**config.mk**
```make
export PLATFORM = ihp-sg13g2
export DESIGN_NAME = ipv_multi_reducer
export DESIGN_NICKNAME = d
export VERILOG_FILES = /design/src/rtl/ipv_pkg.sv /design/src/rtl/ipv_out_fifo.sv /design/src/rtl/ipv_multi_reducer.sv
export SDC_FILE = /design/constraint.sdc
export NUM_CORES = 1
export LEC_CHECK = 0
export ABC_AREA = 1
export BUFFER_PORTS_ARGS = -buffer_cell sg13g2_buf_2
export CAP_MARGIN = 20
export CORE_ASPECT_RATIO = 0.9
export CORE_MARGIN = 20
export CORE_UTILIZATION = 50
export CTS_BUF_LIST = sg13g2_buf_4
export DETAILED_ROUTE_END_ITERATION = 6
export PLACE_DENSITY_LB_ADDON = 0.12
export REMOVE_ABC_BUFFERS = 1
export SYNTH_ARGS = -nofsm -noshare
export SYNTH_HDL_FRONTEND = slang
export SYNTH_HIERARCHICAL = 1
export SYNTH_SLANG_ARGS = --single-unit
```
**constraint.sdc**
```tcl
create_clock -name clk -period 1.9 [get_ports clk]
set_clock_uncertainty 0.05 [all_clocks]
set_input_delay 0.095 -clock clk [delete_from_list [all_inputs] [get_ports clk]]
set_output_delay 0.095 -clock clk [all_outputs]
set_load 0.01 [all_outputs]
```
**src/rtl/ipv_pkg.sv**
```systemverilog
// Shared types and helpers for the multi-channel IPV reducer.
// Count width, output mode and thermometer encoding live here.
package ipv_pkg;

    typedef enum logic {
        IPV_BIN   = 1'b0,
        IPV_THERM = 1'b1
    } ipv_mode_e;

    // Bits needed to hold a ones-count of 0..k.
    function automatic int cw_of(input int k);
        return $clog2(k + 1);
    endfunction

    // MSB-aligned thermometer: bits [k-1 : k-n] set, everything else clear.
    function automatic logic [31:0] therm_encode(input int n, input int k);
        logic [31:0] v;
        v = '0;
        for (int i = 0; i < 32; i++) begin
            if (i < k && i >= k - n) begin
                v[i] = 1'b1;
            end
        end
        return v;
    endfunction

endpackage

```
**src/rtl/ipv_out_fifo.sv**
```systemverilog
// Synchronous output queue between the reducer and the VOV consumer.
// Pushes are dropped when full and pops when empty; no pass-through.
module ipv_out_fifo #(
    parameter int W     = 8,
    parameter int DEPTH = 2,
    localparam int AW   = (DEPTH > 1) ? $clog2(DEPTH) : 1,
    localparam int NW   = $clog2(DEPTH + 1)
) (
    input  logic          clk,
    input  logic          rst_n,
    input  logic          push,
    input  logic [W-1:0]  din,
    input  logic          pop,
    output logic [W-1:0]  dout,
    output logic          full,
    output logic          empty,
    output logic [NW-1:0] count
);

    logic [W-1:0]  mem [DEPTH];
    logic [AW-1:0] wr_ptr;
    logic [AW-1:0] rd_ptr;
    logic          do_push;
    logic          do_pop;

    assign full    = (count == NW'(DEPTH));
    assign empty   = (count == '0);
    assign do_push = push && !full;
    assign do_pop  = pop && !empty;
    assign dout    = mem[rd_ptr];

    function automatic logic [AW-1:0] bump(input logic [AW-1:0] p);
        return (p == AW'(DEPTH - 1)) ? '0 : p + 1'b1;
    endfunction

    // Storage array; contents are only observed while non-empty.
    always_ff @(posedge clk) begin
        if (do_push) begin
            mem[wr_ptr] <= din;
        end
    end

    // Read/write pointers and occupancy.
    always_ff @(posedge clk or negedge rst_n) begin
        if (!rst_n) begin
            wr_ptr <= '0;
            rd_ptr <= '0;
            count  <= '0;
        end else begin
            if (do_push) begin
                wr_ptr <= bump(wr_ptr);
            end
            if (do_pop) begin
                rd_ptr <= bump(rd_ptr);
            end
            count <= count + NW'(do_push) - NW'(do_pop);
        end
    end

endmodule

```
**src/rtl/ipv_multi_reducer.sv**
```systemverilog
// Multi-channel IPV reducer: counts ones per channel over a beat group
// and queues the thermometer or binary encoded result.
module ipv_multi_reducer
    import ipv_pkg::*;
#(
    parameter int K     = 4,
    parameter int C     = 1,
    parameter int DEPTH = 2,
    localparam int CW   = cw_of(K)
) (
    input  logic            clk,
    input  logic            rst_n,
    input  logic [CW-1:0]   cfg_len,
    input  logic            cfg_therm,
    input  logic            in_valid,
    output logic            in_ready,
    input  logic [C-1:0]    ipv_in,
    input  logic            in_last,
    output logic            out_valid,
    input  logic            out_ready,
    output logic [C*K-1:0]  vov,
    output logic [CW-1:0]   out_len
);

    localparam int WW = C * K + CW;
    localparam int NW = $clog2(DEPTH + 1);
    localparam logic [CW-1:0] KL = CW'(K);

    logic [CW-1:0] cnt;
    logic [CW-1:0] len_q;
    logic [CW-1:0] eff_len;
    logic [CW-1:0] cur_len;
    logic [CW-1:0] beat_no;
    ipv_mode_e     therm_q;
    ipv_mode_e     cur_mode;
    logic          start;
    logic          accept;
    logic          done;
    logic          push;
    logic          full;
    logic          empty;
    logic [NW-1:0] occ;
    logic [C*K-1:0] word;
    logic [WW-1:0] head;

    // Config is taken live on the first beat of a group, latched after.
    assign start    = (cnt == '0);
    assign eff_len  = (cfg_len == '0 || cfg_len > KL) ? KL : cfg_len;
    assign cur_len  = start ? eff_len : len_q;
    assign cur_mode = start ? (cfg_therm ? IPV_THERM : IPV_BIN) : therm_q;
    assign beat_no  = cnt + 1'b1;

    assign in_ready = !full;
    assign accept   = in_valid && in_ready;
    assign done     = (beat_no == cur_len) || in_last;
    assign push     = accept && done;

    // Beat counter and per-group configuration latch.
    always_ff @(posedge clk or negedge rst_n) begin
        if (!rst_n) begin
            cnt     <= '0;
            len_q   <= KL;
            therm_q <= IPV_THERM;
        end else if (accept) begin
            if (start) begin
                len_q   <= eff_len;
                therm_q <= cur_mode;
            end
            cnt <= done ? '0 : beat_no;
        end
    end

    for (genvar c = 0; c < C; c++) begin : g_ch
        logic [CW-1:0] acc;
        logic [CW-1:0] acc_nxt;
        logic [K-1:0]  th;

        assign acc_nxt = (start ? '0 : acc) + CW'(ipv_in[c]);
        assign th      = K'(therm_encode(int'(acc_nxt), K));
        assign word[c*K +: K] = (cur_mode == IPV_THERM) ? th : K'(acc_nxt);

        // Running ones-count for this channel.
        always_ff @(posedge clk or negedge rst_n) begin
            if (!rst_n) begin
                acc <= '0;
            end else if (accept) begin
                acc <= acc_nxt;
            end
        end
    end

    ipv_out_fifo #(
        .W     (WW),
        .DEPTH (DEPTH)
    ) u_fifo (
        .clk   (clk),
        .rst_n (rst_n),
        .push  (push),
        .din   ({word, beat_no}),
        .pop   (out_ready),
        .dout  (head),
        .full  (full),
        .empty (empty),
        .count (occ)
    );

    assign out_valid      = (occ != '0);
    assign {vov, out_len} = empty ? '0 : head;

endmodule

```
# [Yosys cells after proc, flatten, opt, wreduce, memory -nomap -nowiden]
# Memory sizes are Yosys's and may differ from the RTL's.
# Cells that the tools add are included.
[word_totals] register_bits=14 mem_bits_rw=14 in_bits=10 out_inout_bits=9 wordCells=51 memories=1
[mem_list] memory="u_fifo.mem" words=2 word_bits=7 read_ports=1 rd_ports_with_merged_regs=0 wr=1 line_no="ipv_out_fifo.sv:20" source="logic [W-1:0] mem [DEPTH];"
[classes] add_sub_neg=7 n_lt_le_gt_ge=5 eq_ne=2 mux=16 n_reduce_logical=13
[op_table] op="$ge A3 B32 Y1 const A" n=2
[op_table] op="$ge A1 B32 Y1 const A" n=1
[op_table] op="$ge A2 B32 Y1 const A" n=1
[op_table] op="$mux W3" n=4
[op_table] op="$mux W1" n=10
[op_table] op="$mux W7" n=1
[op_table] op="$logic_not A3 Y1" n=2
[op_table] op="$logic_and A1 B1 Y1" n=4
[op_table] op="$mux W4" n=1
[op_table] op="$sub A3 B3 Y4 const A" n=1
[op_table] op="$add A3 B1 Y3" n=1
[op_table] op="$add A3 B1 Y3 const B" n=1
[op_table] op="$eq A3 B3 Y1" n=1
[op_table] op="$gt A3 B3 Y1 const B" n=1
[op_table] op="$add A1 B1 Y1 const B" n=2
[op_table] op="$add A2 B1 Y2" n=1
[op_table] op="$eq A2 B2 Y1 const B" n=1
[op_table] op="$logic_not A1 Y1" n=2
[op_table] op="$logic_not A2 Y1" n=1
[op_table] op="$logic_or A1 B1 Y1" n=2
[op_table] op="$reduce_and A2 Y1" n=1
[op_table] op="$reduce_bool A2 Y1" n=1
[op_table] op="$sub A2 B1 Y2" n=1

# [Longest topological paths before layout]
# Gate-level depths: netlist of the first run.
[depth] ltp_word=10 depth_mapped=17 ltp_nobuf=17

# [Modules after synthesis]
# The synthesis of the first run kept the hierarchy.
[modules_own_cells] mod="ipv_out_fifo" n_inst=1 cells_each=93 area_each_um2=1584.0 seq_area_each_um2=881.8
[modules_own_cells] mod="ipv_multi_reducer" n_inst=1 cells_each=104 area_each_um2=1302.7 seq_area_each_um2=489.9

# [Least setup slack after synthesis of the first run]
# Ideal clock, no wire load.
[synth_timing] path_kind="register -> register" start="register cnt[0]" end="memory u_fifo/mem[0][0] in the netlist's numbering" setup_time_ns=0.127 t_arrival_ns=1.262 t_required_ns=1.723 slack_ns=0.461 stages_incl_launch_ff=16 n_path_buf=2 period_less_slack_ns=1.439 path_cell_list="dfrbpq_1 -> nor2_2 -> nand2_2 -> buf_8 -> nand2_1 -> nand2_1 -> nand2_1 -> nand2_1 -> nor2_1 -> nand2_2 -> a21oi_1 -> inv_1 -> a21oi_2 -> nand2b_2 -> buf_4 -> o21ai_1"
[synth_via] elab_chain_cells=8 word_cells_on_any_way=9 cone_classes="add/sub: 1; eq/ne: 1; mux: 3; reduce/logical: 4"
[synth_rtl] element="start: declaration" line_no="ipv_multi_reducer.sv:29" source="logic [CW-1:0] cnt;"
[synth_rtl] element="start signal: assignment" line_no="ipv_multi_reducer.sv:69" source="cnt <= done ? '0 : beat_no;"
[synth_rtl] element="branches (longest 2 deep; another with $add A3 B1 Y3)"
[synth_rtl] element="$eq A3 B3 Y1 *" line_no="ipv_multi_reducer.sv:55" source="assign done = (beat_no == cur_len) || in_last;"
[synth_rtl] element="$logic_or A1 B1 Y1 *" line_no="ipv_multi_reducer.sv:55"
[synth_rtl] element="$logic_and A1 B1 Y1 *" line_no="ipv_multi_reducer.sv:56" source="assign push = accept && done;"
[synth_rtl] element="net push" line_no="ipv_multi_reducer.sv:39" source="logic push;"
[synth_rtl] element="$logic_and A1 B1 Y1 *" line_no="ipv_out_fifo.sv:28" source="assign do_push = push && !full;"
[synth_rtl] element="$mux W1 *" line_no="ipv_out_fifo.sv:38" source="if (do_push) begin"
[synth_rtl] element="$mux W1 (not written as such) *" line_no="ipv_out_fifo.sv:39" source="mem[wr_ptr] <= din;"
[synth_rtl] element="end: declaration" line_no="ipv_out_fifo.sv:20"
# Mark *: on every way through the listed nets, which the timed path passes.

# [Worst setup path after layout of the first run]
# Ends and elaborated chain as after synthesis.

==> summary.md, run 1 <==
| Metric | Value |
|---|---|
| Post-layout instance area | 0.00322 mm^2 |
| Hold Path Sink | therm_q |
| Fin crit share | 87.6% |
| Hold WS | 54.1 ps |
| Hpwl dp | 3.72 mm |
| Gate Count Post-Synth | 197 |
| CTS resizes | 0 |
| Final slew viol count | 0 |
| Top-count cell post-synth | nand2_1 |
| Slowest stage cell, crit path | dfrbpq_1 |
| Clk slew on worst S/H paths | 50 ps |
| Port bufs | 18 |
| Fmax | 601 MHz |
| Num CTS Buffers | 5 |
| Reg2reg start | cnt[0] |
| # nets final | 248 |
| Share of layout cells above drive strength 1 | 16.9% |
| Placed Instance Area | 0.00314 mm^2 |
| Post-synth top cells | nand2_1 (43), dfrbpq_1 (28), inv_1 (23) |
| Antenna diode count | 0 |
| Top cell type's share of synthesized area | 47.5% |
| Startpoint types | register |
| Area grow syn2layout | 11.4% |
| WL/cell | 19.4 um |
| Worst vdd ir | 5.98 mV |
| Die height | 112 um |
| Power per cell area | 775 mW/mm^2 |
| Tapcells inserted | 0 |
| Max-fanout violation count | 0 |
| Post-synthesis sequential area ratio | 47.5% |
| Ys flop type | dfrbpq_1 |
| TNS Setup | 0 ps |
| Initial Utilization | 53.2% |
| Status | finished, final reports clean |
| Bufs on Longest Clock Path | 2 |
| CTS Hold Buffers Added | 0 |
| #FFs+latches synth | 28 |
| Crit path capture type | register |
| CP required | 1910 ps |
| Postcts setup bufs | 0 |
| Slew HR | 85.2% |
| RSZ-0062 raised after global routing | false |
| Clk Latency, worst-skew pair | 190 ps |
| Cell Area, Synth | 0.00289 mm^2 |
| Worst Hold Launch | cfg_therm |
| CP peak stage delay | 240 ps |
| Reg-to-reg critical path endpoint | u_fifo/mem[0][0] |
| Final ANT Viol Nets | 0 |
| Max cap viols | 0 |
| Core Rows | 18 |
| Routability cong. | 0.503 |
| Cell taking the most area after synthesis | dfrbpq_1 |
| Ports | 19 |
| Initial drt markers | 72 |
| Core Area | 0.00542 mm^2 |
| # fillers | 315 |
| Metal3 wire len | 2.05 mm |
| Actual slew at the worst max-slew pin | 370 ps |
| Worst Path Arrival | 1680 ps |
| Worst Hold Path Cells | 3 |
| Root buf cell | buf_4 |
| DR WL Metal4 | 76 um |
| Synthesis Warnings | 4 |
| GRT Total Usage | 5.16% |
| Full die area | 0.0135 mm^2 |
| Crit path time final | 1670 ps |
| Reg2reg path depth | 14 |
| Initial antenna violation count | 0 |
| Critical path type | register to register |
| Fin util | 59.3% |
| Die width | 120 um |
| DRC | 0 |
| Crit path cell chain | nor2_2, nand2_2, nand2_1, nand2_1, nand2_1, nand2_1, nor2_1, nand2_2, a21oi_1, inv_1, a21oi_2, nand2b_2, buf_4, o21ai_1 |
| Length of the first detailed-routing pass in iterations | 4 |
| Metal2 WL | 2.46 mm |
| Vias per cell | 5.45 |
| Final setup vio count | 0 |
| Leak | 149 nW |
| H-tree levels | 2 |
| Crit path top cell by count | nand2_1 |
| Total grt overflow | 0 |
| Worst Path Max Fanout | 8 |
| Top area cells in the synthesized netlist | dfrbpq_1 (48%), nand2_1 (11%), o21ai_1 (6.9%), mux2_1 (5.0%), a21oi_1 (4.4%) |
| TritonCTS clock tree | built |
| Count of different cell masters after synthesis | 28 |
| Clock sink count | 28 |
| Synth Area per Inst | 14.7 um^2 |
| Vias in the first global route | 1328 |
| Final Routed Wirelength | 4.59 mm |
| Via count | 1286 |
| First-pass GRT wire length | 7.68 mm |
| Worst hold path class | input port to register |
| Final hold vios | 0 |
| Pin count of the biggest net entering global routing | 9 |
| Reg2Reg Setup Slack | 230 ps |
==> placed cells by master (no fill, tap or decap) <==
cell       n
xnor2_1    4
dfrbpq_1  28
xor2_1     1
nand2_1   43
mux2_1     8
nand3_1    4
o21ai_1   22
buf_4      6
nand2b_2   1
a21o_1     1
inv_4      1
nor3_2     1
nand2_2    8
nor2_1    12
buf_1      7
buf_2     18
tiehi     14
a21oi_1   14
nor2b_2    1
inv_2      1
nor2b_1   10
or2_1      1
a21oi_2    1
nor2_2     2
nand4_1    1
nand2b_1   2
nor3_1     1
inv_1     23
==> power by group <==
group,switching (W),internal (W)
Combinational,0.000569,0.000424
Clock,0.000116,0.0000974
Sequential,0.000132,0.00115
Total,0.000818,0.00167
==> registers in the layout, indices dropped and copies added (netlist names) <==
signal / cells
u_fifo/wr_ptr: 1
len_q: 3
therm_q: 1
cnt: 3
g_ch.acc: 3
u_fifo/count: 2
u_fifo/mem: 14
u_fifo/rd_ptr: 1
==> cells by family after synthesis <==
logic type | Yosys count | share of synthesized area, %
simple gates | 87 | 25.1
compound gates | 38 | 12.3
buf+inv | 30 | 7.29
flops | 28 | 47.5
mux | 8 | 5.03
xor+xnor | 5 | 2.51
other cells | 1 | 0.251
==> metrics by stage <==
stage | total power, W | std cells | setup WS (ps)
after global placement | 0.00227 | 231 | 328
after global routing | 0.00268 | 236 | 47.5
after CTS | 0.00251 | 236 | 227
after detailed placement | 0.00230 | 231 | 252
after floorplan | 0.00199 | 205 | 456
final | 0.00249 | 236 | 235
==> layer usage <==
| layer | up-vias | global-route usage [%] | part of all wire, % |
|---|---|---|---|
| Metal1 | 712 | - | - |
| Metal4 | 0 | 0 | 1.7 |
| Metal5 | - | 0 | 0 |
| Metal3 | 16 | 8.35 | 45 |
| Metal2 | 558 | 12.8 | 54 |
==> worst max-delay path, delay by kind of cell (launching register included) <==
| kind | cells | cell delay [ps] |
|---|---|---|
| AO/OA/AOI/OAI | 3 | 300 |
| buffers and inverters | 2 | 200 |
| flip-flops | 1 | 240 |
| AND/OR/NAND/NOR | 9 | 740 |
==> worst max path at each step <==
stage / startpoint / end / slack (ps) / cells past startpoint
floorplan: cnt[0] / u_fifo/mem[0][0] / 460 / 13
global placement: cnt[0] / u_fifo/mem[1][5] / 330 / 14
detailed placement: cnt[0] / u_fifo/mem[0][6] / 250 / 14
CTS: cnt[0] / u_fifo/mem[0][0] / 230 / 14
global route: cnt[0] / u_fifo/mem[1][0] / 50 / 14
finish: cnt[0] / u_fifo/mem[0][0] / 230 / 14
==> area by class of cell <==
cell class | count | area [um^2] | share of cell area (%)
tie | 14 | 102 | 3.16
inverter | 25 | 143 | 4.46
sequential | 28 | 1370 | 42.7
clock buffer | 5 | 72.6 | 2.26
multi-input combinational | 138 | 1300 | 40.3
timing repair buffer | 26 | 229 | 7.11
No activity file was read; power rests on OpenSTA's default activity.
==> run 2: changes to the inputs <==
--- a/config.mk
+++ b/config.mk
@@ -5,7 +5,7 @@
 export SDC_FILE = /design/constraint.sdc
 export NUM_CORES = 1
 export LEC_CHECK = 0
-export ABC_AREA = 1
+export ABC_AREA = 0
 export BUFFER_PORTS_ARGS = -buffer_cell sg13g2_buf_2
 export CAP_MARGIN = 20
 export CORE_ASPECT_RATIO = 0.9
==> run 2 against run 1 <==
Sequential share of layout area shrank 3.6 points. Clock power up 2%. Maximum frequency decreased by 3.1%. Area after synthesis up 10%. Design area rose by 9.1%. Die area increased by 6.6%. Via count up 9.4%. Highest routed layer unchanged.
==> summary.md, run 2 <==
| Metric | Value |
|---|---|
| Status | finished, final reports clean |
| Clk Latency, worst-skew pair | 200 ps |
| #FFs+latches synth | 28 |
| Worst Hold Path Cells | 3 |
| Actual slew at the worst max-slew pin | 282 ps |
| Final hold vios | 0 |
| Metal2 WL | 2.79 mm |
| Leak | 173 nW |
| Top cell type's share of synthesized area | 43.1% |
| Worst Path Max Fanout | 8 |
| Power per cell area | 738 mW/mm^2 |
| RSZ-0062 raised after global routing | false |
| Count of different cell masters after synthesis | 37 |
| Top area cells in the synthesized netlist | dfrbpq_1 (43%), mux2_1 (12%), o21ai_1 (6.3%), nand2_1 (3.4%), nand2b_1 (2.9%) |
| Max cap viols | 0 |
| Reg2Reg Setup Slack | 180 ps |
| WL/cell | 22.3 um |
| Final ANT Viol Nets | 0 |
| Final slew viol count | 0 |
| Vias in the first global route | 1429 |
| Core Area | 0.00600 mm^2 |
| Ys flop type | dfrbpq_1 |
| CP peak stage delay | 250 ps |
| Startpoint types | register |
| # nets final | 242 |
| DRC | 0 |
| Total grt overflow | 0 |
| Cell Area, Synth | 0.00318 mm^2 |
| # fillers | 323 |
| Full die area | 0.0144 mm^2 |
| Antenna diode count | 0 |
| Reg2reg path depth | 9 |
| Vias per cell | 6.12 |
| Slew HR | 88.8% |
| Top-count cell post-synth | dfrbpq_1 |
| Initial drt markers | 145 |
| Initial antenna violation count | 0 |
| Initial Utilization | 53.0% |
| Post-synthesis sequential area ratio | 43.1% |
| Tapcells inserted | 0 |
| Length of the first detailed-routing pass in iterations | 4 |
| H-tree levels | 2 |
| CP required | 1930 ps |
| Register area | 0.00137 mm^2 |
| Cell taking the most area after synthesis | dfrbpq_1 |
| Die height | 116 um |
| Routability cong. | 0.489 |
| Worst hold path class | input port to register |
| Die width | 124 um |
| Metal3 wire len | 2.19 mm |
| Crit path time final | 1720 ps |
| Number of flip-flops in the largest register | 14 |
| TNS Setup | 0 ps |
| DR WL Metal4 | 159 um |
| Slowest stage cell, crit path | and3_2 |
| Fmax | 582 MHz |
| Fin crit share | 90.4% |
| Max-fanout violation count | 0 |
| Core Rows | 19 |
| Crit path cell chain | buf_2, buf_1, nand3_1, o21ai_1, nor4_1, nor4_2, and2_1, and3_2, mux2_1 |
| Synth Area per Inst | 16.7 um^2 |
| Gate Count Post-Synth | 191 |
| Hpwl dp | 3.96 mm |
| Max layer used | Metal4 |
| Area grow syn2layout | 10.3% |
| GRT Total Usage | 5.10% |
| Ports | 19 |
| Root buf cell | buf_4 |
| Reg with most FFs | u_fifo/mem |
| Multi-input gate area | 0.00165 mm^2 |
| Most common cell after layout, fill and taps aside | dfrbpq_1 |
| Hold WS | 51.1 ps |
| Share of layout cells above drive strength 1 | 17.0% |
| Worst Path Arrival | 1750 ps |
| Via count | 1407 |
| Worst vdd ir | 2.84 mV |
| Final setup vio count | 0 |
| Clock sink count | 28 |
| Num CTS Buffers | 5 |
| Synthesis Warnings | 4 |
| Critical path type | register to register |
| Final Routed Wirelength | 5.13 mm |
| First-pass GRT wire length | 8.55 mm |
| Commonest non-fill, non-tap cells in the layout | dfrbpq_1 (28), o21ai_1 (22), mux2_1 (21), buf_2 (19), nand2_1 (15) |
| Crit path capture type | register |
| TritonCTS clock tree | built |
| Post-synth top cells | dfrbpq_1 (28), o21ai_1 (22), mux2_1 (21) |
| Pin count of the biggest net entering global routing | 9 |
| Clk slew on worst S/H paths | 50 ps |
| Bufs on Longest Clock Path | 2 |
| Port bufs | 18 |
-- run 2: cells by family after synthesis --
group,count (synthesis),share of synthesized area (%)
xor+xnor,6,2.74
flops,28,43.1
simple gates,83,25.6
compound gates,37,11.5
buf+inv,15,4.79
other cells,1,0.228
mux,21,12.0
-- run 2: repair_timing --
item,4_1_cts,5_1_grt
setup endpoints to repair,0,14
endpoints found under the hold margin,1,0
resized for setup,0,1
setup buffers,0,1
hold buffers,1,0
-- run 2: worst paths after layout --
kind                             startpoint               end
min in group asynchronous             rst_n     u_fifo/wr_ptr
max                                  cnt[1]  u_fifo/mem[1][0]
max in group asynchronous             rst_n            cnt[1]
min reg2reg                u_fifo/mem[1][5]  u_fifo/mem[1][5]
min                              cfg_len[1]          len_q[1]
max reg2reg                          cnt[1]  u_fifo/mem[1][0]
-- run 2: area by class of cell --
| cell class | count | share of cell area, % |
|---|---|---|
| inverters | 7 | 1.24 |
| repair buffers | 29 | 7.70 |
| flip-flops and latches | 28 | 39.1 |
| tie cells | 14 | 2.90 |
| clock buffers | 5 | 2.07 |
| multi-input cells | 147 | 47.0 |
-- run 2: metrics by stage --
stage	worst slack (ps)	std cells	util (%)	instance area [um^2]	power, W
after global routing	14.0	230	58.5	3510	0.00274
final	182	230	58.5	3510	0.00259
after global placement	155	223	56.6	3400	0.00233
after CTS	43.9	229	58.1	3490	0.00259
after detailed placement	56.4	223	56.6	3400	0.00236
after floorplan	192	196	-	3170	0.00207
-- run 2: critical path, delay by kind of cell, from the launching register on --
| kind | cells | cell delay, ps |
|---|---|---|
| mux | 1 | 190 |
| buf+inv | 2 | 260 |
| compound gates | 1 | 60 |
| simple gates | 5 | 810 |
| flops | 1 | 230 |
-- run 2: power breakdown --
part / switching [W] / internal, W / total, W
sequential: 0.000162 / 0.00116 / 0.00132
combinational: 0.000514 / 0.000536 / 0.00105
clock: 0.000122 / 0.0000975 / 0.000219
total: 0.000798 / 0.00179 / 0.00259
-- run 2: per-layer routing --
layer	track usage, %	vias to the layer above
Metal2	13.4	616
Metal5	0	-
Metal1	-	751
Metal4	0	0
Metal3	7.72	40
==> run 3: changes to the inputs <==
==> constraint.sdc (replaced) <==
create_clock -name clk -period 2.05 [get_ports clk]
set_clock_uncertainty 0.05 [all_clocks]
set_input_delay 0.1025 -clock clk [delete_from_list [all_inputs] [get_ports clk]]
set_output_delay 0.1025 -clock clk [all_outputs]
set_load 0.01 [all_outputs]
==> run 3 against run 2 <==
Count of clock-buffer cells in the layout did not move. Design area fell by 0.93%. Non-clock buffer count fell by 3. Utilization fell by 0.54 points. Critical path type unchanged. Largest power group unchanged.
==> summary.md, run 3 (synthesized netlist as in run 2, its figures left out) <==
| Metric | Value |
|---|---|
| Vias in the first global route | 1414 |
| H-tree levels | 2 |
| Core Rows | 19 |
| Power per cell area | 687 mW/mm^2 |
| Core Area | 0.00600 mm^2 |
| Routability cong. | 0.489 |
| Full die area | 0.0144 mm^2 |
| Initial antenna violation count | 0 |
| Dpl cells | 221 |
| Reg2reg path depth | 8 |
| Tapcells inserted | 0 |
| RSZ-0062 raised after global routing | false |
| Reg with most FFs | u_fifo/mem |
| Clock sink count | 28 |
| GRT Total Usage | 5.03% |
| Final hold vios | 0 |
| Port bufs | 18 |
| # fillers | 349 |
| Length of the first detailed-routing pass in iterations | 4 |
| Area grow syn2layout | 9.30% |
| Final setup vio count | 0 |
| Root buf cell | buf_4 |
| Worst Hold Path Cells | 2 |
| Fin util | 58.0% |
| CTS Hold Buffers Added | 0 |
| Worst Path Arrival | 1830 ps |
| Die width | 124 um |
| Worst Path Max Fanout | 8 |
| Crit path capture type | register |
| Startpoint types | register |
| Setup ws final | 252 ps |
| Hold WS | 17.2 ps |
| Hold Path Sink | therm_q |
| Status | finished, final reports clean |
| Vias per cell | 6.26 |
| Buf/Inv on CP | 1 |
| CP top delay family | simple AND/OR/NAND/NOR gates |
| Reg-to-reg critical path endpoint | u_fifo/mem[1][4] |
| Clk Latency, worst-skew pair | 200 ps |
| CP required | 2080 ps |
| Final ANT Viol Nets | 0 |
| # nets final | 239 |
| Commonest non-fill, non-tap cells in the layout | dfrbpq_1 (28), o21ai_1 (22), mux2_1 (21), buf_2 (18), nand2_1 (15) |
| Worst hold path class | input port to register |
| Share of layout cells above drive strength 1 | 16.3% |
| Num CTS Buffers | 5 |
| Most common cell after layout, fill and taps aside | dfrbpq_1 |
| TritonCTS clock tree | built |
| Total grt overflow | 0 |
| Die height | 116 um |
| Metal2 WL | 2.77 mm |
| Final slew viol count | 0 |
| Worst vdd ir | 4.34 mV |
| Clk slew on worst S/H paths | 50 ps |
| Initial Utilization | 53.0% |
| Pin count of the biggest net entering global routing | 9 |
| Slew HR | 88.3% |
| Pre-CTS setup slack | 139 ps |
| Metal3 wire len | 2.22 mm |
| WL/cell | 22.9 um |
| Number of flip-flops in the largest register | 14 |
| DR WL Metal4 | 201 um |
| Ports | 19 |
| Reg2reg start | cnt[1] |
| Post-Layout Cell Count | 227 |
| Crit path cell chain | buf_1, xnor2_1, o21ai_1, nor2_1, nor4_2, and2_1, and3_1, mux2_1 |
| First-pass GRT wire length | 8.49 mm |
| Critical path type | register to register |
| Via count | 1420 |
| Max cap viols | 0 |
| Bufs on Longest Clock Path | 2 |
| Max-fanout violation count | 0 |
| Hpwl dp | 4.02 mm |
| Slowest stage cell, crit path | and3_1 |
| DRC | 0 |
| Final Routed Wirelength | 5.20 mm |
| Fmax | 556 MHz |
| Fin crit share | 87.7% |
| CP peak stage delay | 280 ps |
| Leak | 171 nW |
| TNS Setup | 0 ps |
| Worst Hold Launch | cfg_therm |
| Antenna diode count | 0 |
| Reg2Reg Setup Slack | 250 ps |
| Initial drt markers | 112 |
| Actual slew at the worst max-slew pin | 294 ps |
| Crit path time final | 1800 ps |
## run 3: cell count changes in the layout (fill, tap and decap cells not counted), sizes merged
| cell | previous run | this run |
|---|---|---|
| dlygate4sd3 | 1 | 0 |
| buf | 33 | 31 |
## run 3: final cells by class
| cell class | count | area, um^2 | area share (%) |
|---|---|---|---|
| sequential | 28 | 1370 | 39.5 |
| timing repair buffer | 26 | 238 | 6.84 |
| inverter | 7 | 43.5 | 1.25 |
| tie | 14 | 102 | 2.92 |
| clock buffer | 5 | 72.6 | 2.09 |
| multi-input combinational | 147 | 1650 | 47.4 |
## run 3: how the worst max path moves through the flow
stage | startpoint | endpoint | cells past startpoint
after global routing | cnt[1] | u_fifo/mem[1][1] | 8
final | cnt[1] | u_fifo/mem[1][4] | 8
after global placement | cnt[1] | u_fifo/mem[0][4] | 9
after CTS | cnt[1] | u_fifo/mem[0][4] | 9
after detailed placement | cnt[1] | u_fifo/mem[0][1] | 9
after floorplan | cnt[1] | u_fifo/mem[0][2] | 8
## run 3: worst register-to-register path, delay by kind of cell, from the launching register on
| kind | cells | stage delay (ps) |
|---|---|---|
| simple gates | 4 | 730 |
| flops | 1 | 250 |
| mux | 1 | 210 |
| buf+inv | 1 | 200 |
| xor+xnor | 1 | 120 |
| compound gates | 1 | 110 |
## run 3: repair_timing
action	4_1_cts	5_1_grt
gates resized for setup	0	0
setup endpoints to repair	0	7
setup buffers	0	1
## run 3: metrics by stage
step | instance area [um^2] | power, W
after floorplan | 3170 | 0.00192
after global placement | 3380 | 0.00215
after detailed placement | 3380 | 0.00218
after CTS | 3450 | 0.00239
after global routing | 3480 | 0.00253
final | 3480 | 0.00239
## run 3: where the power goes
part | total [W] | internal, W | switching [W]
Clock | 0.000200 | 0.0000903 | 0.000110
Combinational | 0.000962 | 0.000489 | 0.000473
Sequential | 0.00123 | 0.00107 | 0.000153
Total | 0.00239 | 0.00165 | 0.000736
## run 3: layer usage
metal | track usage, % | part of all wire [%]
Metal5 | 0 | 0
Metal4 | 0.353 | 3.9
Metal3 | 7.72 | 43
Metal2 | 12.7 | 53
